File: src/rtl/rom_arbiter.sv
// rom_arbiter: shares the single-ported boot ROM between fetch and load.
// Serialises one-cycle requests and routes each response to its owner.
module rom_arbiter #(
  parameter int ARB_MODE = 0
) (
  input  logic        clock,
  input  logic        reset,
  input  logic        imem_valid,
  input  logic [31:0] imem_addr,
  output logic [31:0] imem_rdata,
  output logic        imem_ready,
  input  logic        dmem_valid,
  input  logic [31:0] dmem_addr,
  output logic [31:0] dmem_rdata,
  output logic        dmem_ready,
  output logic        rom_valid,
  output logic        rom_instr,
  output logic [31:0] rom_addr,
  input  logic [31:0] rom_rdata,
  input  logic        rom_ready,
  output logic        arb_error
);

  typedef enum logic [1:0] {
    IDLE   = 2'd0,
    BUSY_I = 2'd1,
    BUSY_D = 2'd2
  } state_t;

  state_t      r_state;
  logic        r_pend_i;
  logic        r_pend_d;
  logic        r_last_i;
  logic        r_err;
  logic [31:0] r_addr_i;
  logic [31:0] r_addr_d;

  logic        w_acc_i;
  logic        w_acc_d;
  logic        w_bad;
  logic        w_cand_i;
  logic        w_cand_d;
  logic        w_done_i;
  logic        w_done_d;
  logic        w_issue;
  logic        w_sel_i;
  logic [31:0] w_addr_i;
  logic [31:0] w_addr_d;

  // A valid on a port that still owns an unfinished request is dropped.
  assign w_acc_i  = imem_valid & ~r_pend_i & ~reset;
  assign w_acc_d  = dmem_valid & ~r_pend_d & ~reset;
  assign w_bad    = (imem_valid & r_pend_i)
                  | (dmem_valid & r_pend_d);

  assign w_cand_i = r_pend_i | w_acc_i;
  assign w_cand_d = r_pend_d | w_acc_d;
  assign w_addr_i = w_acc_i ? imem_addr : r_addr_i;
  assign w_addr_d = w_acc_d ? dmem_addr : r_addr_d;

  assign w_done_i = rom_ready & (r_state == BUSY_I);
  assign w_done_d = rom_ready & (r_state == BUSY_D);

  always_comb begin
    w_issue = 1'b0;
    w_sel_i = 1'b0;
    unique case (r_state)
      IDLE: begin
        w_issue = w_cand_i | w_cand_d;
        if (w_cand_i & w_cand_d)
          w_sel_i = (ARB_MODE != 0) & ~r_last_i;
        else
          w_sel_i = w_cand_i;
      end
      BUSY_I: begin
        w_issue = rom_ready & w_cand_d;
        w_sel_i = 1'b0;
      end
      BUSY_D: begin
        w_issue = rom_ready & w_cand_i;
        w_sel_i = 1'b1;
      end
      default: begin
        w_issue = 1'b0;
        w_sel_i = 1'b0;
      end
    endcase
  end

  assign rom_valid  = w_issue;
  assign rom_instr  = w_issue & w_sel_i;
  assign rom_addr   = !w_issue ? '0 :
                      w_sel_i  ? w_addr_i : w_addr_d;

  assign imem_ready = w_done_i;
  assign imem_rdata = w_done_i ? rom_rdata : '0;
  assign dmem_ready = w_done_d;
  assign dmem_rdata = w_done_d ? rom_rdata : '0;
  assign arb_error  = r_err;

  always_ff @(posedge clock or posedge reset) begin
    if (reset) begin
      r_state  <= IDLE;
      r_pend_i <= 1'b0;
      r_pend_d <= 1'b0;
      r_last_i <= 1'b0;
      r_err    <= 1'b0;
      r_addr_i <= '0;
      r_addr_d <= '0;
    end else begin
      if (w_acc_i) begin
        r_pend_i <= 1'b1;
        r_addr_i <= imem_addr;
      end else if (w_done_i) begin
        r_pend_i <= 1'b0;
      end
      if (w_acc_d) begin
        r_pend_d <= 1'b1;
        r_addr_d <= dmem_addr;
      end else if (w_done_d) begin
        r_pend_d <= 1'b0;
      end
      if (w_bad)
        r_err <= 1'b1;
      // A new issue overrides the return to IDLE (back-to-back grant).
      if (w_issue) begin
        r_state  <= w_sel_i ? BUSY_I : BUSY_D;
        r_last_i <= w_sel_i;
      end else if (w_done_i | w_done_d) begin
        r_state <= IDLE;
      end
    end
  end

endmodule
File: config.mk
export PLATFORM = asap7
export DESIGN_NAME = rom_arbiter
export DESIGN_NICKNAME = d
export VERILOG_FILES = /design/src/rtl/rom_arbiter.sv
export SDC_FILE = /design/constraint.sdc
export NUM_CORES = 1
export LEC_CHECK = 0
export BUFFER_PORTS_ARGS = -buffer_cell BUFx3_ASAP7_75t_R
export CAP_MARGIN = 20
export CORE_MARGIN = 1
export CORE_UTILIZATION = 40
export CORNER = WC
export DETAILED_ROUTE_END_ITERATION = 10
export MAX_ROUTING_LAYER = M5
export PLACE_DENSITY = 0.68
export SYNTH_ARGS = -nofsm -noshare
export SYNTH_HDL_FRONTEND = slang
export SYNTH_SLANG_ARGS = --single-unit
File: constraint.sdc
# times in ps, capacitances in fF
create_clock -name clock -period 830 [get_ports clock]
set_clock_uncertainty 15 [all_clocks]
set_input_delay 166 -clock clock [delete_from_list [all_inputs] [get_ports clock]]
set_output_delay 166 -clock clock [all_outputs]
set_load 1 [all_outputs]
Word level (Yosys, flattened, before mapping)
Cells that the tools add are included.
{ "totals": {"inputBits": 101, "out_inout_bits": 101, "elab_cells": 48, "register_bits": 69} }
{ "op_classes": {"mux": 16, "n_reduce_logical": 4, "eq_ne": 2, "bitwise": 20} }
{ "op_table": {"columns": ["operator", "count"], "rows": [
  ["$mux 32", 6],
  ["$and 1x1->1", 12],
  ["$mux 2", 3],
  ["$reduce_bool 2->1", 3],
  ["$mux 1", 5],
  ["$or 1x1->1", 5],
  ["$not 1->1", 3],
  ["$pmux 1 s3", 1],
  ["$eq 2x1->1 const B", 1],
  ["$eq 2x2->1 const B", 1],
  ["$logic_not 2->1", 1],
  ["$pmux 1 s2", 1]
]} }

Depth between registers and ports, before layout
Gate-level depths: netlist (run 1).
{ "depth": {"depth_word": 9, "mapped_depth": 8, "ltp_nobuf": 5} }

Least setup slack after synthesis (run 1)
Ideal clock, no wire load.
{ "synth_timing": {"path_kind": "in2out", "from": "input port reset", "to": "output port rom_addr[22]", "arrival_ps": 594.9, "slack_ps": 54.1, "t_required_ps": 649.0, "stages": 7, "n_path_buf": 2, "cell_sequence": "INVx2 > BUFx2 > AND4x1 > AO21x2 > OR2x2 > OA211x2 > BUFx6f"} }
{ "synth_via": {"word_cells_on_any_way": 16, "classes_between": "7 x mux; 9 x bitwise"} }
{ "synth_rtl": {"columns": ["item", "line_no", "rtl"], "rows": [
  ["start: declaration", "7", "input logic reset,"],
  ["$not 1->1", "51", "assign w_acc_i = imem_valid & ~r_pend_i & ~reset;"],
  ["$and 1x1->1", "51", null],
  ["$mux 32", null, null],
  ["via w_addr_i[22]", "47", "logic [31:0] w_addr_i;"],
  ["$mux 32", "93", "w_sel_i ? w_addr_i : w_addr_d;"],
  ["$mux 32", "92", "assign rom_addr = !w_issue ? '0 :"],
  ["end: declaration", "18", "output logic [31:0] rom_addr,"]
]} }
The timed path passes the listed nets, and every way through them passes these cells.

Worst setup path in the final report (run 1)
{ "layout_timing": {"from": "register r_state[1]", "to": "output port rom_addr[1]"} }
{ "layout_via": {"elab_chain_len": 4, "word_cells_on_any_way": 7, "classes_between": "2 x eq/ne; 4 x mux; 1 x reduce/logical"} }
{ "layout_rtl": {"columns": ["item", "line_no", "rtl"], "rows": [
  ["start: declaration", "30", "state_t r_state;"],
  ["start signal: assignment", "127", "r_state <= w_sel_i ? BUSY_I : BUSY_D;"],
  ["$eq 2x2->1 or $logic_not 2->1 (tied branches)", "67", "unique case (r_state)"],
  ["$pmux 1 s2", "67", null],
  ["$mux 32", "93", null],
  ["$mux 32 (*)", "92", null]
]} }
Every way passes the cells marked *; elsewhere a longest branch is shown, timed or not.

==> impl_metrics.json, run 1 <==
{
  "status": "complete, no violations",
  "cts_tree": "built",
  "gr-usage-all-layers_pct": 11.5,
  "p_total_w": 0.000351,
  "synth-seq-cells": 69,
  "net-switching-power_w": 0.000108,
  "reg2reg_depth": 5,
  "n_fill_cell": 810,
  "post-route-drc-count": 0,
  "cap_violations": 0,
  "power.share.clock_pct": 14.6,
  "p_int_w": 0.000242,
  "finalMaxSlewViolations": 0,
  "row_count": 45,
  "yosys.area_share.simple_pct": 24.2,
  "path_clk_slew_ps": 32,
  "clock-sinks": 69,
  "hold_violations": 0,
  "min_period_over_period_pct": 87.8,
  "grt_max_degree": 74,
  "final-seq-area_um2": 26.2,
  "min-delay-start": "r_addr_i[23]",
  "die_w_um": 14.5,
  "htree_levels": 3,
  "dp_slack_ps": 111,
  "drive_gt1_share_pct": 58.3,
  "first_global_vias": 4881,
  "post_cts_resize_count": 0,
  "vias": 4995,
  "fin_setup_tns_ps": 0,
  "p_seq_share_pct": 40.9,
  "max_freq_mhz": 1370,
  "worst_slew_pin_slew_ps": 212,
  "netlist_area_um2": 62.4,
  "criticalPathCategory": "flip-flop to primary output",
  "drt_pass1_iterations": 3,
  "peakVddDrop_mv": 1.04,
  "drt_iter0_drc": 95,
  "gr-total-overflow": 0,
  "multiInputGateArea_um2": 26.7,
  "hold_path_depth": 2,
  "synth_fa_ha_area_share_pct": 0,
  "drt_wl_total_um": 1550,
  "syn_inst": 457,
  "grt_pass1_wl_um": 2380,
  "postCtsHoldBufs": 0,
  "port_buffers": 201,
  "cpMostUsedCell": "OA211x2",
  "via_per_inst": 6.46,
  "syn_area_per_cell_um2": 0.137,
  "core_area_um2": 151,
  "swShare_pct": 30.8,
  "cpPeakStageDelay_ps": 135,
  "combPwrFrac_pct": 44.4,
  "powerDensity_nw_per_um2": 4370,
  "num-nets-final": 781,
  "setup_ws_ps": 101,
  "cp-start-kind": "flip-flop",
  "initial_core_util_pct": 41.3,
  "critPathArrivalTime_ps": 548,
  "synth_warnings": 1,
  "synth-xor-area-share_pct": 0,
  "die_h_um": 14.5,
  "finalSetupViolCount": 0,
  "relSlewSlack_pct": 33.9,
  "io_pins": 202,
  "synth_cell_types": 25,
  "cts_max_path_buffers": 2,
  "cts_setup_buffers": 0,
  "synth-compound-area-share_pct": 18.6,
  "diodes": 0,
  "place_congestion": 0.670,
  "area_growth_pct": 28.9,
  "hold_class": "flip-flop to flip-flop",
  "clk_latency_ps": 89,
  "hpwl_um": 1160,
  "cp_max_fo": 32,
  "r2r_start": "r_state[1]",
  "clockRootBuffer": "BUFx4",
  "drtAntennaViolNets": 0,
  "required_ps": 649,
  "die-area_um2": 210,
  "path_cells": "OA211x2 > AO211x2 > OR2x2 > OA211x2 > BUFx3",
  "rr_endpoint": "r_pend_d",
  "synth_comb_area_leader": "simple AND/OR/NAND/NOR gates",
  "hold_end": "r_addr_i[23]",
  "wl_per_cell_um": 2.01,
  "r2r_slack_ps": 424,
  "synth_seq_area_share_pct": 41.9,
  "power_leakage_nw": 1120,
  "rsz0062_at_grt": "no",
  "cts-buffers-inserted": 9,
  "cpMaxStageDelayCell": "DFFASRHQNx1",
  "end_kind": "primary output",
  "min_period_ps": 729
}
-- critical path: cells and delay by family, from the launching register on --
family,cells,cell delay (ps)
simple gates,1,55
compound gates,3,234
buf+inv,1,31
flops,1,135
-- per-layer routing --
layer | track usage, % | wire length [um]
M7 | - | 0
M6 | - | 0
M4 | 4.94 | 194
M2 | 18.8 | 574
M3 | 15.8 | 680
M5 | 4.28 | 102
-- sequential cells by signal (all words and copies together) (netlist names) --
name and flops:
arb_error 1, r_addr_d 32, r_addr_i 32, r_pend_d 1, r_pend_i 1, r_state 2
-- cells by family (layout without fill, tap and decap cells) --
| logic type | after synthesis | in the layout |
|---|---|---|
| flip-flops | 69 | 69 |
| AO/OA/AOI/OAI | 111 | 111 |
| buffers and inverters | 109 | 267 |
| other | 1 | 69 |
| AND/OR/NAND/NOR | 167 | 167 |
-- power groups by stage --
| stage | clock (W) | combinational (W) | sequential [W] |
|---|---|---|---|
| after floorplan | 0 | 0.000136 | 0.000144 |
| after global placement | 0 | 0.000154 | 0.000146 |
| after detailed placement | 0 | 0.000156 | 0.000146 |
| after CTS | 0.0000521 | 0.000157 | 0.000144 |
| after global routing | 0.0000546 | 0.000164 | 0.000146 |
| final | 0.0000514 | 0.000156 | 0.000144 |
-- per-stage QoR --
step | utilization (%) | hold WS (ps) | cells | instance area, um2
finish | 53.3 | 83.2 | 773 | 80.4
global route | 53.3 | 82.2 | 773 | 80.4
CTS | 53.3 | 83.9 | 773 | 80.4
detailed placement | 52.2 | 83.2 | 759 | 78.8
global placement | 52.2 | 83.5 | 759 | 78.8
floorplan | - | 80.1 | 525 | 65.4
-- placed cells by master (no fill, tap or decap), types with 3 or more instances in the layout --
cell type | netlist | routed
BUFx3 | 6 | 203
DFFASRHQNx1 | 69 | 69
TIEHIx1 | 1 | 69
AND2x2 | 66 | 66
INVx1 | 39 | 39
AO21x1 | 36 | 36
OA211x2 | 35 | 35
OR2x2 | 33 | 33
NOR2x1 | 31 | 31
AND4x1 | 31 | 31
AO21x2 | 30 | 30
BUFx4 | 0 | 9
BUFx2 | 25 | 8
OA21x2 | 4 | 4
AND3x1 | 3 | 3
BUFx8 | 0 | 3
-- area by class of cell --
| class | instances | area share, % |
|---|---|---|
| Tie cell | 69 | 3.75 |
| Clock inverter | 1 | 0.0907 |
| Clock buffer | 13 | 1.89 |
| Timing Repair Buffer | 211 | 22.9 |
| Sequential cell | 69 | 32.5 |
| Tap cell | 90 | 3.26 |
| Inverter | 42 | 2.38 |
| Multi-Input combinational cell | 278 | 33.2 |
-- how the worst max path moves through the flow --
stage | end | slack, ps | from
after floorplan | rom_addr[22] | 54 | reset
after global placement | rom_addr[21] | 115 | imem_valid
after detailed placement | rom_addr[21] | 111 | imem_valid
after CTS | rom_addr[21] | 96 | r_state[1]
after global routing | rom_addr[1] | 81 | r_state[1]
final | rom_addr[1] | 101 | r_state[1]
-- synth_stat cells --
cell,n,share of area (%)
OA211x2,35,6.5
OAI21x1,1,0.19
BUFx2,25,2.9
AND3x1,3,0.42
OA21x2,4,0.65
INVx2,3,0.28
AO21x2,30,4.9
INVx1,39,2.7
NOR2x1,31,4.3
NAND2x1,1,0.14
BUFx3,6,0.84
OR4x1,1,0.16
OR3x2,1,0.16
AO211x2,1,0.37
DFFASRHQNx1,69,42
AND4x1,31,5.1
OR2x2,33,4.6
AO221x1,1,0.23
AO21x1,36,5.0
AOI21x1,1,0.19
TIEHIx1,1,0.070
AND2x2,66,9.3
AO22x1,1,0.21
BUFx6f,36,8.4
AOI211x1,1,0.28
Power figures use the tool's default switching activity.
==> inputs of run 2 (changes only) <==
--- a/config.mk
+++ b/config.mk
@@ -8,11 +8,11 @@
 export BUFFER_PORTS_ARGS = -buffer_cell BUFx3_ASAP7_75t_R
 export CAP_MARGIN = 20
 export CORE_MARGIN = 1
-export CORE_UTILIZATION = 40
+export CORE_UTILIZATION = 50
 export CORNER = WC
 export DETAILED_ROUTE_END_ITERATION = 10
 export MAX_ROUTING_LAYER = M5
-export PLACE_DENSITY = 0.68
+export PLACE_DENSITY = 0.81
 export SYNTH_ARGS = -nofsm -noshare
 export SYNTH_HDL_FRONTEND = slang
 export SYNTH_SLANG_ARGS = --single-unit
==> impl_metrics.json, run 2 (synthesis gave the netlist of run 1 again) <==
{
  "post_cts_resize_count": 0,
  "critPathArrivalTime_ps": 572,
  "criticalPathCategory": "primary input to primary output",
  "powerDensity_nw_per_um2": 4380,
  "finalMaxSlewViolations": 0,
  "startpoint": "reset",
  "min_period_over_period_pct": 90.7,
  "reg2reg_depth": 5,
  "port_buffers": 201,
  "critPathCapture": "rom_addr[3]",
  "die_h_um": 13.2,
  "wl_m2_um": 523,
  "grt_max_degree": 64,
  "cp_max_fo": 63,
  "final_cell_mix": "BUFx3 (203), DFFASRHQNx1 (69), TIEHIx1 (69)",
  "drtAntennaViolNets": 0,
  "hpwl_um": 1150,
  "path_clk_slew_ps": 32,
  "core_area_um2": 123,
  "rsz0062_at_grt": "no",
  "setup_ws_ps": 77.0,
  "via_per_inst": 6.47,
  "min_period_ps": 753,
  "end_kind": "primary output",
  "finalInstanceArea_um2": 80.0,
  "status": "complete, no violations",
  "fin_util_pct": 65.0,
  "layoutNonFillerInstCount": 764,
  "drive_gt1_share_pct": 58.2,
  "vias": 4945,
  "cp-start-kind": "primary input",
  "clk_latency_ps": 89,
  "cts_tree": "built",
  "top_layer_used": "M5",
  "cts_setup_buffers": 0,
  "grt_pass1_wl_um": 2350,
  "r2r_start": "r_state[1]",
  "wl_m4_um": 207,
  "finalSetupViolCount": 0,
  "clock-sinks": 69,
  "r2r_slack_ps": 379,
  "hold_class": "primary input to asynchronous set/reset pin",
  "n_fill_cell": 673,
  "m3_length_um": 670,
  "num-nets-final": 780,
  "power_leakage_nw": 1120,
  "initial_core_util_pct": 50.7,
  "cap_violations": 0,
  "drt_iter0_drc": 123,
  "drt_wl_total_um": 1500,
  "io_pins": 202,
  "post-route-drc-count": 0,
  "wl_per_cell_um": 1.96,
  "fin_setup_tns_ps": 0,
  "gr-usage-all-layers_pct": 13.7,
  "max_freq_mhz": 1330,
  "dp_cells": 750,
  "htree_levels": 3,
  "hold_violations": 0,
  "first_global_vias": 4913,
  "clockRootBuffer": "BUFx4",
  "postCtsHoldBufs": 0,
  "row_count": 41,
  "placedInstanceArea_um2": 78.5,
  "peakVddDrop_mv": 2.66,
  "dp_slack_ps": 95.9,
  "final_common_cell": "BUFx3",
  "area_growth_pct": 28.3,
  "gr-total-overflow": 0,
  "relSlewSlack_pct": 32.6,
  "die_w_um": 13.2,
  "worst_slew_pin_slew_ps": 216,
  "die-area_um2": 173,
  "diodes": 0,
  "top_regs": "r_addr_d: 32 flops, r_addr_i: 32 flops, r_state: 2 flops",
  "cts-buffers-inserted": 9,
  "required_ps": 649,
  "rr_endpoint": "r_pend_d",
  "final-seq-area_um2": 26.2,
  "cts_max_path_buffers": 2,
  "multiInputGateArea_um2": 26.7,
  "drt_pass1_iterations": 3,
  "place_congestion": 0.651
}
[run 2: cell types whose count changed in the layout (fill, tap and decap cells not counted), sizes merged]
| cell | change |
|---|---|
| BUF | -1 |
[run 2: power by group]
| group | switching [W] | internal (W) | total, W |
|---|---|---|---|
| sequential | 0.0000149 | 0.000129 | 0.000144 |
| clock | 0.0000251 | 0.0000245 | 0.0000497 |
| combinational | 0.0000684 | 0.0000870 | 0.000156 |
[run 2: worst min path at each step]
stage / startpoint / to / slack, ps / depth (start not counted)
global placement: r_addr_i[23] / r_addr_i[23] / 83 / 2
global route: reset / r_addr_i[28] / 67 / 2
floorplan: r_addr_i[23] / r_addr_i[23] / 80 / 2
CTS: reset / r_addr_i[28] / 71 / 2
finish: reset / r_addr_d[29] / 74 / 2
detailed placement: r_addr_i[23] / r_addr_i[23] / 85 / 2
[run 2: stage by stage]
stage / power (W) / hold WS (ps)
detailed placement: 0.000302 / 85.0
floorplan: 0.000280 / 80.1
finish: 0.000350 / 73.9
CTS: 0.000351 / 71.2
global placement: 0.000299 / 83.2
global route: 0.000364 / 67.1
[run 2: per-layer routing]
| metal | vias to the layer above | track usage, % |
|---|---|---|
| M7 | - | - |
| M6 | 0 | - |
| M5 | 0 | 5.16 |
| M4 | 116 | 5.20 |
| M3 | 442 | 19.1 |
| M2 | 2531 | 22.8 |
| M1 | 1856 | - |
[run 2: area by class of cell]
class                      instances  area share, %
multi-input combinational        278           33.4
sequential                        69           32.7
timing repair buffer             210           22.9
tie                               69           3.77
tap                               82           2.99
inverter                          42           2.39
clock buffer                      13           1.80
clock inverter                     1         0.0911
[run 2: worst max-delay path, stage by stage]
cell	delay (ps)
BUFx3	29
INVx4	34
AND3x1	47
BUFx5	84
NOR2x1	44
AO21x1	45
OA211x2	51
BUFx3	31
